===== config.mk =====
export PLATFORM = asap7
export DESIGN_NAME = seq_div_fx_flat
export DESIGN_NICKNAME = d
export VERILOG_FILES = /design/src/rtl/seq_div_pkg.sv /design/src/rtl/seq_div_fx_if.sv /design/src/rtl/div_core_iter.sv /design/src/rtl/seq_div_fx.sv /design/src/flat_wrapper.sv
export SDC_FILE = /design/constraint.sdc
export NUM_CORES = 1
export LEC_CHECK = 0
export ABC_CLOCK_PERIOD_IN_PS = 392
export BUFFER_PORTS_ARGS = -buffer_cell BUFx3_ASAP7_75t_R
export CORE_ASPECT_RATIO = 0.9
export CORE_MARGIN = 0.75
export CORE_UTILIZATION = 30
export CORNER = BC
export CTS_CLUSTER_DIAMETER = 15
export CTS_CLUSTER_SIZE = 20
export DETAILED_ROUTE_END_ITERATION = 7
export GPL_TIMING_DRIVEN = 0
export HOLD_SLACK_MARGIN = 2.0
export PLACE_DENSITY = 0.5
export SYNTH_ARGS = -nofsm -noshare
export SYNTH_HDL_FRONTEND = slang
export SYNTH_SLANG_ARGS = --single-unit

===== constraint.sdc =====
# times in ps, capacitances in fF
create_clock -name clk -period 392 [get_ports clk]
set_input_delay 19.6 -clock clk [delete_from_list [all_inputs] [get_ports clk]]
set_output_delay 19.6 -clock clk [all_outputs]
set_load 10 [all_outputs]

===== src/rtl/seq_div_pkg.sv =====
// Shared types, default sizing and saturation-limit helpers for the
// fixed-point sequential divider.
package seq_div_pkg;

  typedef enum logic [1:0] {StIdle, StCalc, StFix, StDone} state_e;

  localparam int unsigned NDef    = 14;
  localparam int unsigned DecDef  = 4;
  localparam int unsigned IterDef = NDef + DecDef;
  localparam int unsigned CntWDef = $clog2(IterDef + 1);

  function automatic int unsigned iter_count(input int unsigned n, input int unsigned dec);
    return n + dec;
  endfunction

  function automatic int unsigned cnt_width(input int unsigned n, input int unsigned dec);
    return $clog2(n + dec + 1);
  endfunction

  function automatic logic [63:0] umax_lim(input int unsigned n);
    return (64'd1 << n) - 64'd1;
  endfunction

  function automatic logic [63:0] smax_lim(input int unsigned n);
    return (64'd1 << (n - 1)) - 64'd1;
  endfunction

  // Magnitude of the most negative signed value.
  function automatic logic [63:0] smin_mag(input int unsigned n);
    return 64'd1 << (n - 1);
  endfunction

endpackage


===== src/rtl/seq_div_fx_if.sv =====
// Operand/result handshake bundle for seq_div_fx.
interface seq_div_fx_if #(
  parameter int unsigned N = 14
) ();
  logic         in_valid;
  logic         in_ready;
  logic [N-1:0] dividend;
  logic [N-1:0] divisor;
  logic         in_signed;
  logic         abort;
  logic         out_valid;
  logic         out_ready;
  logic [N-1:0] quotient;
  logic [N-1:0] remainder;
  logic         dz;
  logic         ovf;

  modport master (
    output in_valid, dividend, divisor, in_signed, abort, out_ready,
    input  in_ready, out_valid, quotient, remainder, dz, ovf
  );

  modport slave (
    input  in_valid, dividend, divisor, in_signed, abort, out_ready,
    output in_ready, out_valid, quotient, remainder, dz, ovf
  );
endinterface


===== src/rtl/div_core_iter.sv =====
// One combinational restoring-division step: shift {acc,sr} left, subtract
// the divisor when it fits and record a quotient bit in the sr LSB.
module div_core_iter #(
  parameter int unsigned N = 14,
  parameter int unsigned W = 18
) (
  input  logic [N:0]   acc_i,
  input  logic [W-1:0] sr_i,
  input  logic [N-1:0] dvs_i,
  output logic [N:0]   acc_o,
  output logic [W-1:0] sr_o
);
  logic [N:0]   acc_sh;
  logic [W-1:0] sr_sh;
  logic         fits;

  always_comb begin
    acc_sh = {acc_i[N-1:0], sr_i[W-1]};
    sr_sh  = {sr_i[W-2:0], 1'b0};
    // A set acc MSB means the shifted value is past 2^(N+1), so it always fits.
    fits   = acc_i[N] | (acc_sh >= {1'b0, dvs_i});
    acc_o  = acc_sh;
    sr_o   = sr_sh;
    if (fits) begin
      acc_o   = acc_sh - {1'b0, dvs_i};
      sr_o[0] = 1'b1;
    end
  end
endmodule


===== src/rtl/seq_div_fx.sv =====
// Multi-cycle restoring divider: fixed-point quotient with DEC fractional bits,
// signed/unsigned per operation, divide-by-zero and saturation flags.
module seq_div_fx
  import seq_div_pkg::*;
#(
  parameter int unsigned N         = 14,
  parameter int unsigned DEC       = 4,
  parameter bit          SIGNED_EN = 1'b1
) (
  input  logic         clk,
  input  logic         reset_n,
  seq_div_fx_if.slave  bus
);
  localparam int unsigned W    = iter_count(N, DEC);
  localparam int unsigned CntW = cnt_width(N, DEC);

  localparam logic [W-1:0] UMax    = W'(umax_lim(N));
  localparam logic [W-1:0] SMax    = W'(smax_lim(N));
  localparam logic [W-1:0] SMinMag = W'(smin_mag(N));

  state_e          state_q, state_d;
  logic [N:0]      acc_q, acc_d;
  logic [W-1:0]    sr_q, sr_d;
  logic [CntW-1:0] cnt_q, cnt_d;
  logic [N-1:0]    dvs_q, dvs_d;
  logic            sgn_q, sgn_d;
  logic            dneg_q, dneg_d;
  logic            qneg_q, qneg_d;
  logic            dzf_q, dzf_d;
  logic [N-1:0]    quo_q, quo_d;
  logic [N-1:0]    rem_q, rem_d;
  logic            dz_q, dz_d;
  logic            ovf_q, ovf_d;

  logic [N:0]      acc_nx;
  logic [W-1:0]    sr_nx;

  div_core_iter #(
    .N(N),
    .W(W)
  ) u_core (
    .acc_i(acc_q),
    .sr_i (sr_q),
    .dvs_i(dvs_q),
    .acc_o(acc_nx),
    .sr_o (sr_nx)
  );

  logic         mode_in, dvd_neg_in, dvs_neg_in;
  logic [N-1:0] dvd_mag_in, dvs_mag_in;
  logic [W-1:0] lim;
  logic         ovf_raw;
  logic [N-1:0] mag_sat, quo_fix, quo_dz, rem_mag, rem_fix;

  always_comb begin
    mode_in    = SIGNED_EN & bus.in_signed;
    dvd_neg_in = mode_in & bus.dividend[N-1];
    dvs_neg_in = mode_in & bus.divisor[N-1];
    // Negating -2^(N-1) wraps to 2^(N-1), which is the correct unsigned magnitude.
    dvd_mag_in = dvd_neg_in ? (~bus.dividend + 1'b1) : bus.dividend;
    dvs_mag_in = dvs_neg_in ? (~bus.divisor + 1'b1) : bus.divisor;

    lim        = !sgn_q ? UMax : (qneg_q ? SMinMag : SMax);
    ovf_raw    = sr_q > lim;
    mag_sat    = ovf_raw ? lim[N-1:0] : sr_q[N-1:0];
    quo_fix    = qneg_q ? (~mag_sat + 1'b1) : mag_sat;
    quo_dz     = !sgn_q ? UMax[N-1:0] : (dneg_q ? SMinMag[N-1:0] : SMax[N-1:0]);
    // On divide-by-zero the original dividend magnitude still sits in sr.
    rem_mag    = dzf_q ? sr_q[W-1:DEC] : acc_q[N-1:0];
    rem_fix    = dneg_q ? (~rem_mag + 1'b1) : rem_mag;
  end

  always_comb begin
    state_d = state_q;
    acc_d   = acc_q;
    sr_d    = sr_q;
    cnt_d   = cnt_q;
    dvs_d   = dvs_q;
    sgn_d   = sgn_q;
    dneg_d  = dneg_q;
    qneg_d  = qneg_q;
    dzf_d   = dzf_q;
    quo_d   = quo_q;
    rem_d   = rem_q;
    dz_d    = dz_q;
    ovf_d   = ovf_q;

    unique case (state_q)
      StIdle: begin
        if (bus.in_valid) begin
          acc_d   = '0;
          sr_d    = {dvd_mag_in, {DEC{1'b0}}};
          cnt_d   = '0;
          dvs_d   = dvs_mag_in;
          sgn_d   = mode_in;
          dneg_d  = dvd_neg_in;
          qneg_d  = dvd_neg_in ^ dvs_neg_in;
          dzf_d   = (bus.divisor == '0);
          // Divide-by-zero skips the iterations; FIX forms its fixed result.
          state_d = (bus.divisor == '0) ? StFix : StCalc;
        end
      end
      StCalc: begin
        if (bus.abort) begin
          state_d = StIdle;
        end else begin
          acc_d = acc_nx;
          sr_d  = sr_nx;
          cnt_d = cnt_q + 1'b1;
          if (cnt_q == CntW'(W - 1)) state_d = StFix;
        end
      end
      StFix: begin
        if (bus.abort) begin
          state_d = StIdle;
        end else begin
          quo_d   = dzf_q ? quo_dz : quo_fix;
          rem_d   = rem_fix;
          dz_d    = dzf_q;
          ovf_d   = !dzf_q & ovf_raw;
          state_d = StDone;
        end
      end
      StDone: begin
        if (bus.out_ready) state_d = StIdle;
      end
      default: state_d = StIdle;
    endcase
  end

  always_ff @(posedge clk or negedge reset_n) begin
    if (!reset_n) begin
      state_q <= StIdle;
      acc_q   <= '0;
      sr_q    <= '0;
      cnt_q   <= '0;
      dvs_q   <= '0;
      sgn_q   <= 1'b0;
      dneg_q  <= 1'b0;
      qneg_q  <= 1'b0;
      dzf_q   <= 1'b0;
      quo_q   <= '0;
      rem_q   <= '0;
      dz_q    <= 1'b0;
      ovf_q   <= 1'b0;
    end else begin
      state_q <= state_d;
      acc_q   <= acc_d;
      sr_q    <= sr_d;
      cnt_q   <= cnt_d;
      dvs_q   <= dvs_d;
      sgn_q   <= sgn_d;
      dneg_q  <= dneg_d;
      qneg_q  <= qneg_d;
      dzf_q   <= dzf_d;
      quo_q   <= quo_d;
      rem_q   <= rem_d;
      dz_q    <= dz_d;
      ovf_q   <= ovf_d;
    end
  end

  assign bus.in_ready  = (state_q == StIdle);
  assign bus.out_valid = (state_q == StDone);
  assign bus.quotient  = quo_q;
  assign bus.remainder = rem_q;
  assign bus.dz        = dz_q;
  assign bus.ovf       = ovf_q;
endmodule

===== src/flat_wrapper.sv =====
// flat-port wrapper written by rule: the top's interface ports become plain ports
module seq_div_fx_flat import seq_div_pkg::*;
#(
  parameter int unsigned N         = 14,
  parameter int unsigned DEC       = 4,
  parameter bit          SIGNED_EN = 1'b1
)
  (clk, reset_n, bus_in_valid, bus_dividend, bus_divisor, bus_in_signed, bus_abort, bus_out_ready, bus_in_ready, bus_out_valid, bus_quotient, bus_remainder, bus_dz, bus_ovf);
  seq_div_fx_if #(.N(N)) bus_i ();
  input  logic clk;
  input  logic reset_n;
  input wire logic [$bits(bus_i.in_valid)-1:0] bus_in_valid;
  input wire logic [$bits(bus_i.dividend)-1:0] bus_dividend;
  input wire logic [$bits(bus_i.divisor)-1:0] bus_divisor;
  input wire logic [$bits(bus_i.in_signed)-1:0] bus_in_signed;
  input wire logic [$bits(bus_i.abort)-1:0] bus_abort;
  input wire logic [$bits(bus_i.out_ready)-1:0] bus_out_ready;
  output wire logic [$bits(bus_i.in_ready)-1:0] bus_in_ready;
  output wire logic [$bits(bus_i.out_valid)-1:0] bus_out_valid;
  output wire logic [$bits(bus_i.quotient)-1:0] bus_quotient;
  output wire logic [$bits(bus_i.remainder)-1:0] bus_remainder;
  output wire logic [$bits(bus_i.dz)-1:0] bus_dz;
  output wire logic [$bits(bus_i.ovf)-1:0] bus_ovf;
  assign bus_i.in_valid = bus_in_valid;
  assign bus_i.dividend = bus_dividend;
  assign bus_i.divisor = bus_divisor;
  assign bus_i.in_signed = bus_in_signed;
  assign bus_i.abort = bus_abort;
  assign bus_i.out_ready = bus_out_ready;
  assign bus_in_ready = bus_i.in_ready;
  assign bus_out_valid = bus_i.out_valid;
  assign bus_quotient = bus_i.quotient;
  assign bus_remainder = bus_i.remainder;
  assign bus_dz = bus_i.dz;
  assign bus_ovf = bus_i.ovf;
  seq_div_fx #(.N(N), .DEC(DEC), .SIGNED_EN(SIGNED_EN)) u_core (.clk(clk), .reset_n(reset_n), .bus(bus_i));
endmodule

==> run summary, run 1 <==
Share of the synthesized area in the top cell type - 0.358
Peak VDD IR - 4.26 mV
Async set-reset flop share out of synthesis - 1.00
Crit path DAT - 367 ps
Cts repair resizes - 0
Fillers - 1,571
CP required - 430 ps
Worst-Skew Late Latency - 52 ps
Total gr overflow - 0
Power per cell area - 23,900 nW/um^2
Post-Synthesis Cells - 685
Clock Skew - 4.33 ps
Crit Path Class - reg2reg
Crit Path Max Fanout - 5
Die area - 366 sq um
Ant diodes - 0
Final setup margin - 63.6 ps
Rows - 61
Final instance area - 111 sq um
Synth Flop Type - DFFASRHQNx1
Dpl ws - 69.4 ps
Seq cells post-synth - 88
Post-layout instance count excluding filler cells - 1,011
Area leader, netlist - DFFASRHQNx1
Leak - 62.8 nW
Crit path launch type - flop
M4 wire length - 127 um
Die Span Y - 18.2 um
Vias in the first global route - 6,139
DR iter-0 viols - 163
Sum of negative setup slack - 0 ps
Switching power - 1.18 mW
Reg power frac - 0.263
Crit. End Element - flop
Post-DP HPWL - 1630 um
Number of port buffers - 65
Total number of vias - 6,819
Core area - 305 sq um
Synth Area per Inst - 0.136 sq um
Starting Density - 0.305
Worst Hold Depth - 4
WL/cell - 2.09 um
Post-route ant nets - 0
Clock Pin Slew Worst Setup and Hold Paths - 24 ps
MaxCap Viol Count - 0
CTS tree - done
Tmin final - 328 ps
DRT Pass-1 Iters - 4
# clock sinks - 88
Total wire length - 2110 um
Clock power frac - 0.086
Slew @ Worst Pin - 125 ps
RSZ-0062 raised after global routing - false
Placed instance area - 106 sq um
Total track usage - 0.0708
Final setup fails - 0
Max Clk Rate - 3050 MHz
Post-Syn Area - 93.2 sq um
M2 WL - 1010 um
Hold/Removal Path Class - in2reg
Gate power share - 0.651
H-Tree Level Count - 3
Final Hold Fails - 0
Max transition margin - 0.611
Nets@finish - 920
# placed instances - 959
Outcome - finished, final reports clean
Die span in x - 20.1 um
Final period util - 0.838
Largest net degree at the start of global routing - 89
M3 WL - 948 um
Final Core Density - 0.364
Drt via density - 6.74
Synth cell types - 42
Pins Over Slew Limit - 0
Synth area leaders - DFFASRHQNx1, AO21x1, XOR2x2, XNOR2x2, NAND2x1
CTS Buf Count - 9
YS warnings - 1
GP Congestion - 0.569
DRC errors left - 0
Switching share of power - 0.442
First-pass GRT wire length - 3270 um
Layout area overhead - 19.3%
Sequential area share after synthesis - 0.358
Worst Reg-to-Reg Cells - 12
Clock root buffer - BUFx4
Share of layout cells above drive strength 1 - 0.398
P_int - 1.48 mW
# IOs - 66
Clock Path Buffers - 2
worst max-delay path: stages, from the launching register on:
cell and delay (ps):
DFFASRHQNx1 59, AND2x2 24, FAx1 21, INVx1 14, FAx1 23, AO21x1 19, AO221x1 25, AO22x1 20
AND5x1 32, AO211x2 23, AND5x1 29, AO21x1 13, OR3x2 12
path summary, 6_finish.rpt:
path	start	endpoint	slack, ps
setup reg to reg	u_core.sr_q[17]$_DFFE_PN0P_	u_core.acc_q[13]$_DFFE_PN0P_	64
setup / recovery	u_core.sr_q[17]$_DFFE_PN0P_	u_core.acc_q[13]$_DFFE_PN0P_	64
max in group asynchronous	reset_n	u_core.bus.quotient[2]$_DFFE_PN0P_	324
hold reg to reg	u_core.acc_q[14]$_DFFE_PN0P_	u_core.acc_q[14]$_DFFE_PN0P_	41
min in group asynchronous	reset_n	u_core.acc_q[6]$_DFFE_PN0P_	12
hold / removal	bus_abort	u_core.state_q[1]$_DFFE_PN0P_	6
per-stage QoR:
step | total power [mW] | hold WS [ps]
2_1_floorplan | 2.17 | 2.70
3_3_place_gp | 2.44 | 39.8
3_5_place_dp | 2.44 | 40.0
4_1_cts | 2.68 | 3.06
5_1_grt | 2.76 | 3.16
6_report | 2.66 | 5.64
layout make-up:
type	count	area (sq um)	area share
buffer	37	3.03	0.0273
clock buffer	12	1.46	0.0131
clock inverter	4	0.598	0.00538
inverter	79	3.48	0.0313
multi-input combinational	480	53.3	0.479
sequential	88	33.4	0.300
tap	122	3.56	0.0320
tie	88	3.85	0.0346
timing repair buffer	101	8.56	0.0770
power by group through the flow:
stage / clock network (mW) / logic [mW] / registers (mW)
floorplan: 0 / 1.49 / 0.680
global placement: 0 / 1.73 / 0.714
detailed placement: 0 / 1.73 / 0.714
CTS: 0.234 / 1.74 / 0.703
global route: 0.243 / 1.81 / 0.713
finish: 0.228 / 1.73 / 0.700
state kept, by name, summed over array words and instances, names as in the netlist, 2 cells and up:
name and cells:
u_core.cnt_q 5, u_core.sr_q 18, u_core.bus.remainder 14, u_core.state_q 2
u_core.bus.quotient 14, u_core.acc_q 15, u_core.dvs_q 14
cells in the mapped netlist (11+ instances only):
cell and instances:
AND2x2 44, AND3x1 26, AND4x1 11, AO21x1 80
AO22x1 22, BUFx2 28, DFFASRHQNx1 88, INVx1 77
NAND2x1 46, OA211x2 13, OA21x2 36, OAI22x1 13
OR2x2 16, OR3x1 26, XNOR2x2 33, XOR2x2 35
layer usage:
metal	track usage	part of all wire	up-vias
M1	-	-	2656
M2	0.182	0.48	3875
M3	0.134	0.45	264
M4	0.0185	0.060	24
M5	0.0109	0.013	0
M6	0	0	0
M7	0	0	-
cell families (layout without fill, tap and decap cells):
logic type / count (synthesis) / count (layout) / share of synthesized area
other: 1 / 88 / 0.000469
buffers and inverters: 116 / 233 / 0.0699
adders and majority gates: 10 / 10 / 0.0156
AOI/OAI and AO/OA: 206 / 206 / 0.247
and+or+nand+nor: 194 / 194 / 0.189
DFF: 88 / 88 / 0.358
xor gates and xnor gates: 70 / 70 / 0.121
cells in the final DEF, fill, tap and decap left out, types with 26 or more instances in the layout:
cell type and instances:
DFFASRHQNx1 88, BUFx2 64, OR3x1 26, TIEHIx1 88, AO21x1 80, AND2x2 44, XNOR2x2 33, OA21x2 36
NAND2x1 46, INVx1 77, XOR2x2 35, BUFx3 70, AND3x1 26
timing repair:
item,in CTS,in global routing
hold endpoints to repair,30,37
hold buffers,31,4
setup buffers,0,0
Note: power is estimated with default switching activity, not from simulation.
==> run 2, diff against run 1 <==
--- a/config.mk
+++ b/config.mk
@@ -5,7 +5,7 @@
 export SDC_FILE = /design/constraint.sdc
 export NUM_CORES = 1
 export LEC_CHECK = 0
-export ABC_CLOCK_PERIOD_IN_PS = 392
+export ABC_CLOCK_PERIOD_IN_PS = 280
 export BUFFER_PORTS_ARGS = -buffer_cell BUFx3_ASAP7_75t_R
 export CORE_ASPECT_RATIO = 0.9
 export CORE_MARGIN = 0.75
@@ -16,7 +16,7 @@
 export DETAILED_ROUTE_END_ITERATION = 7
 export GPL_TIMING_DRIVEN = 0
 export HOLD_SLACK_MARGIN = 2.0
-export PLACE_DENSITY = 0.5
+export PLACE_DENSITY = 0.52
 export SYNTH_ARGS = -nofsm -noshare
 export SYNTH_HDL_FRONTEND = slang
 export SYNTH_SLANG_ARGS = --single-unit
==> constraint.sdc (replaced) <==
# times in ps, capacitances in fF
create_clock -name clk -period 280 [get_ports clk]
set_input_delay 14 -clock clk [delete_from_list [all_inputs] [get_ports clk]]
set_output_delay 14 -clock clk [all_outputs]
set_load 10 [all_outputs]
==> run 2 against run 1 <==
Net effect:
- the flow now finishes with violations (setup timing)
- clock power rose by 46%
- sequential share of layout area shrank 1.5 points
- sequential power up 36%
- combinational power rose by 57%
- global-route usage increased by 0.17 points
- flip-flop and latch count stayed put
- total power rose by 50%
- final cell count rose by 5.5%
- critical endpoint is now u_core.acc_q[11]$_DFFE_PN0P_
==> run summary, run 2 (synthesis gave the netlist of run 1 again) <==
Outcome - finished, violations left (was finished, final reports clean)
Failing checks - setup timing
Slew @ Worst Pin - 112 ps (was 125 ps)
WL/cell - 2.03 um (was 2.09 um)
Rows - 61 (unchanged)
Worst-Skew Late Latency - 51 ps (was 52 ps)
First-pass GRT wire length - 3340 um (was 3270 um)
Commonest non-fill, non-tap cell in the layout - BUFx3
GP Congestion - 0.562 (was 0.569)
Post-layout instance count excluding filler cells - 1,067 (was 1,011)
Crit Path Class - reg2reg (unchanged)
Hold/Removal Path Class - in2reg (unchanged)
Clock Skew - 3.97 ps (was 4.33 ps)
Max transition margin - 0.649 (was 0.611)
Total wire length - 2170 um (was 2110 um)
# placed instances - 959 (unchanged)
Most frequent cells in the layout - BUFx3, DFFASRHQNx1, TIEHIx1 (was DFFASRHQNx1, TIEHIx1, AO21x1)
Die span in x - 20.1 um (unchanged)
Final period util - 1.09 (was 0.838)
Starting Density - 0.305 (unchanged)
Max reg flops - 18 (unchanged)
Clock Pin Slew Worst Setup and Hold Paths - 23 ps (was 24 ps)
Leak - 69.2 nW (was 62.8 nW)
Crit path DAT - 342 ps (was 367 ps)
Drt via density - 6.59 (was 6.74)
Power per cell area - 34,200 nW/um^2 (was 23,900 nW/um^2)
Final Core Density - 0.384 (was 0.364)
Sum of negative setup slack - -244 ps (was 0 ps)
CTS tree - done (unchanged)
Layout area overhead - 25.7% (was 19.3%)
Dpl ws - -42.8 ps (was 69.4 ps)
Total track usage - 0.0725 (was 0.0708)
DRT Pass-1 Iters - 5 (was 4)
CP Cell Sequence - INVx2 > AND2x4 > FAx1 > INVx1 > FAx1 > AO21x1 > AO221x1 > AO222x2 > AND4x1 > OR3x1 > XNOR2x2 > AO21x1 > AO32x1 (was AND2x2 > FAx1 > INVx1 > FAx1 > AO21x1 > AO221x1 > AO22x1 > AND5x1 > AO211x2 > AND5x1 > AO21x1 > OR3x2)
Final setup margin - -24.3 ps (was 63.6 ps)
Total number of vias - 7,036 (was 6,819)
CP max-delay cell - DFFASRHQNx1 (unchanged)
# IOs - 66 (unchanged)
Family with the most delay on the worst path - compound AO/OA/AOI/OAI gates (unchanged)
Most flops, register - u_core.sr_q (unchanged)
Vias in the first global route - 6,356 (was 6,139)
Total gr overflow - 0 (unchanged)
Max Clk Rate - 3290 MHz (was 3050 MHz)
Total power draw - 4.00 mW (was 2.66 mW)
Pins Over Slew Limit - 0 (unchanged)
Final setup fails - 16 (was 0)
# clock sinks - 88 (unchanged)
Post-route ant nets - 0 (unchanged)
CTS Buf Count - 9 (unchanged)
Fillers - 1,627 (was 1,571)
R2r setup slk - -24 ps (was 64 ps)
Hold slack final - 4.30 ps (was 5.64 ps)
Number of port buffers - 65 (unchanged)
Die area - 366 sq um (unchanged)
CP required - 318 ps (was 430 ps)
Post-DP HPWL - 1610 um (was 1630 um)
Crit Path Max Fanout - 3 (was 5)
Crit path launch type - flop (unchanged)
Clock root buffer - BUFx4 (unchanged)
Final Hold Fails - 0 (unchanged)
DRC errors left - 0 (unchanged)
RSZ-0062 raised after global routing - true (was false)
DR iter-0 viols - 194 (was 163)
WP buf/inv - 2 (was 1)
Largest net degree at the start of global routing - 89 (unchanged)
Placed instance area - 106 sq um (unchanged)
Crit. path cell count - 13 (was 12)
MaxCap Viol Count - 0 (unchanged)
Nets@finish - 976 (was 920)
Worst Hold Depth - 4 (unchanged)
Clock Path Buffers - 2 (unchanged)
Max incr delay on CP - 45 ps (was 59 ps)
Crit. End Element - flop (unchanged)
Share of layout cells above drive strength 1 - 0.443 (was 0.398)
Top flop regs - u_core.sr_q x18, u_core.acc_q x15 (unchanged)
H-Tree Level Count - 3 (unchanged)
Ant diodes - 0 (unchanged)
Core area - 305 sq um (unchanged)
Peak VDD IR - 5.99 mV (was 4.26 mV)
Die Span Y - 18.2 um (unchanged)
Worst Reg-to-Reg Cells - 13 (was 12)
Tmin final - 304 ps (was 328 ps)
Final instance area - 117 sq um (was 111 sq um)
run 2: cell types whose count changed in the layout (fill, tap and decap cells not counted), sizes merged:
| cell | previous run | this run |
|---|---|---|
| BUF | 150 | 206 |
run 2: power by group:
| group | switching, mW | total [mW] | internal (mW) | leakage (nW) |
|---|---|---|---|---|
| sequential | 0.199 | 0.953 | 0.754 | 9.97 |
| clock | 0.180 | 0.332 | 0.152 | 1.60 |
| combinational | 1.34 | 2.71 | 1.37 | 57.6 |
run 2: final timing paths:
check,from,to
max,u_core.dvs_q[0]$_DFFE_PN0P_,u_core.acc_q[11]$_DFFE_PN0P_
min,bus_dividend[12],u_core.sr_q[16]$_DFFE_PN0P_
max reg2reg,u_core.dvs_q[0]$_DFFE_PN0P_,u_core.acc_q[11]$_DFFE_PN0P_
min reg2reg,u_core.bus.quotient[9]$_DFFE_PN0P_,u_core.bus.quotient[9]$_DFFE_PN0P_
max in group asynchronous,reset_n,u_core.dvs_q[4]$_DFFE_PN0P_
min in group asynchronous,reset_n,u_core.bus.remainder[6]$_DFFE_PN0P_
run 2: layer usage:
metal	track usage	vias up	wire length (um)
M4	0.0201	29	131
M7	0	-	0
M6	0	0	0
M5	0.0104	0	20
M2	0.182	3978	994
M1	-	2767	-
M3	0.141	262	1020
run 2: worst reg2reg max path: stages (launching register included):
cell         delay [ps]
DFFASRHQNx1          45
INVx2                10
AND2x4               15
FAx1                 16
INVx1                14
FAx1                 18
AO21x1               22
AO221x1              27
AO222x2              34
AND4x1               17
OR3x1                22
XNOR2x2              23
AO21x1               13
AO32x1               17
run 2: area by class of cell:
class,count,area (sq um),area share
clock inverter,4,0.598,0.00510
tap,122,3.56,0.0304
inverter,79,3.51,0.0300
buffer,37,3.16,0.0270
multi-input combinational,480,54.0,0.461
sequential,88,33.4,0.285
timing repair buffer,157,13.5,0.115
clock buffer,12,1.56,0.0133
tie,88,3.85,0.0329
run 2: timing repair:
| action | 4_1_cts | 5_1_grt |
|---|---|---|
| hold buffers | 46 | 5 |
| setup buffers | 14 | 26 |
| cloned | 1 | 0 |
| resized for setup | 22 | 7 |
| endpoints found under the setup margin | 18 | 22 |
| endpoints found under the hold margin | 34 | 46 |
| pin swaps | 25 | 10 |
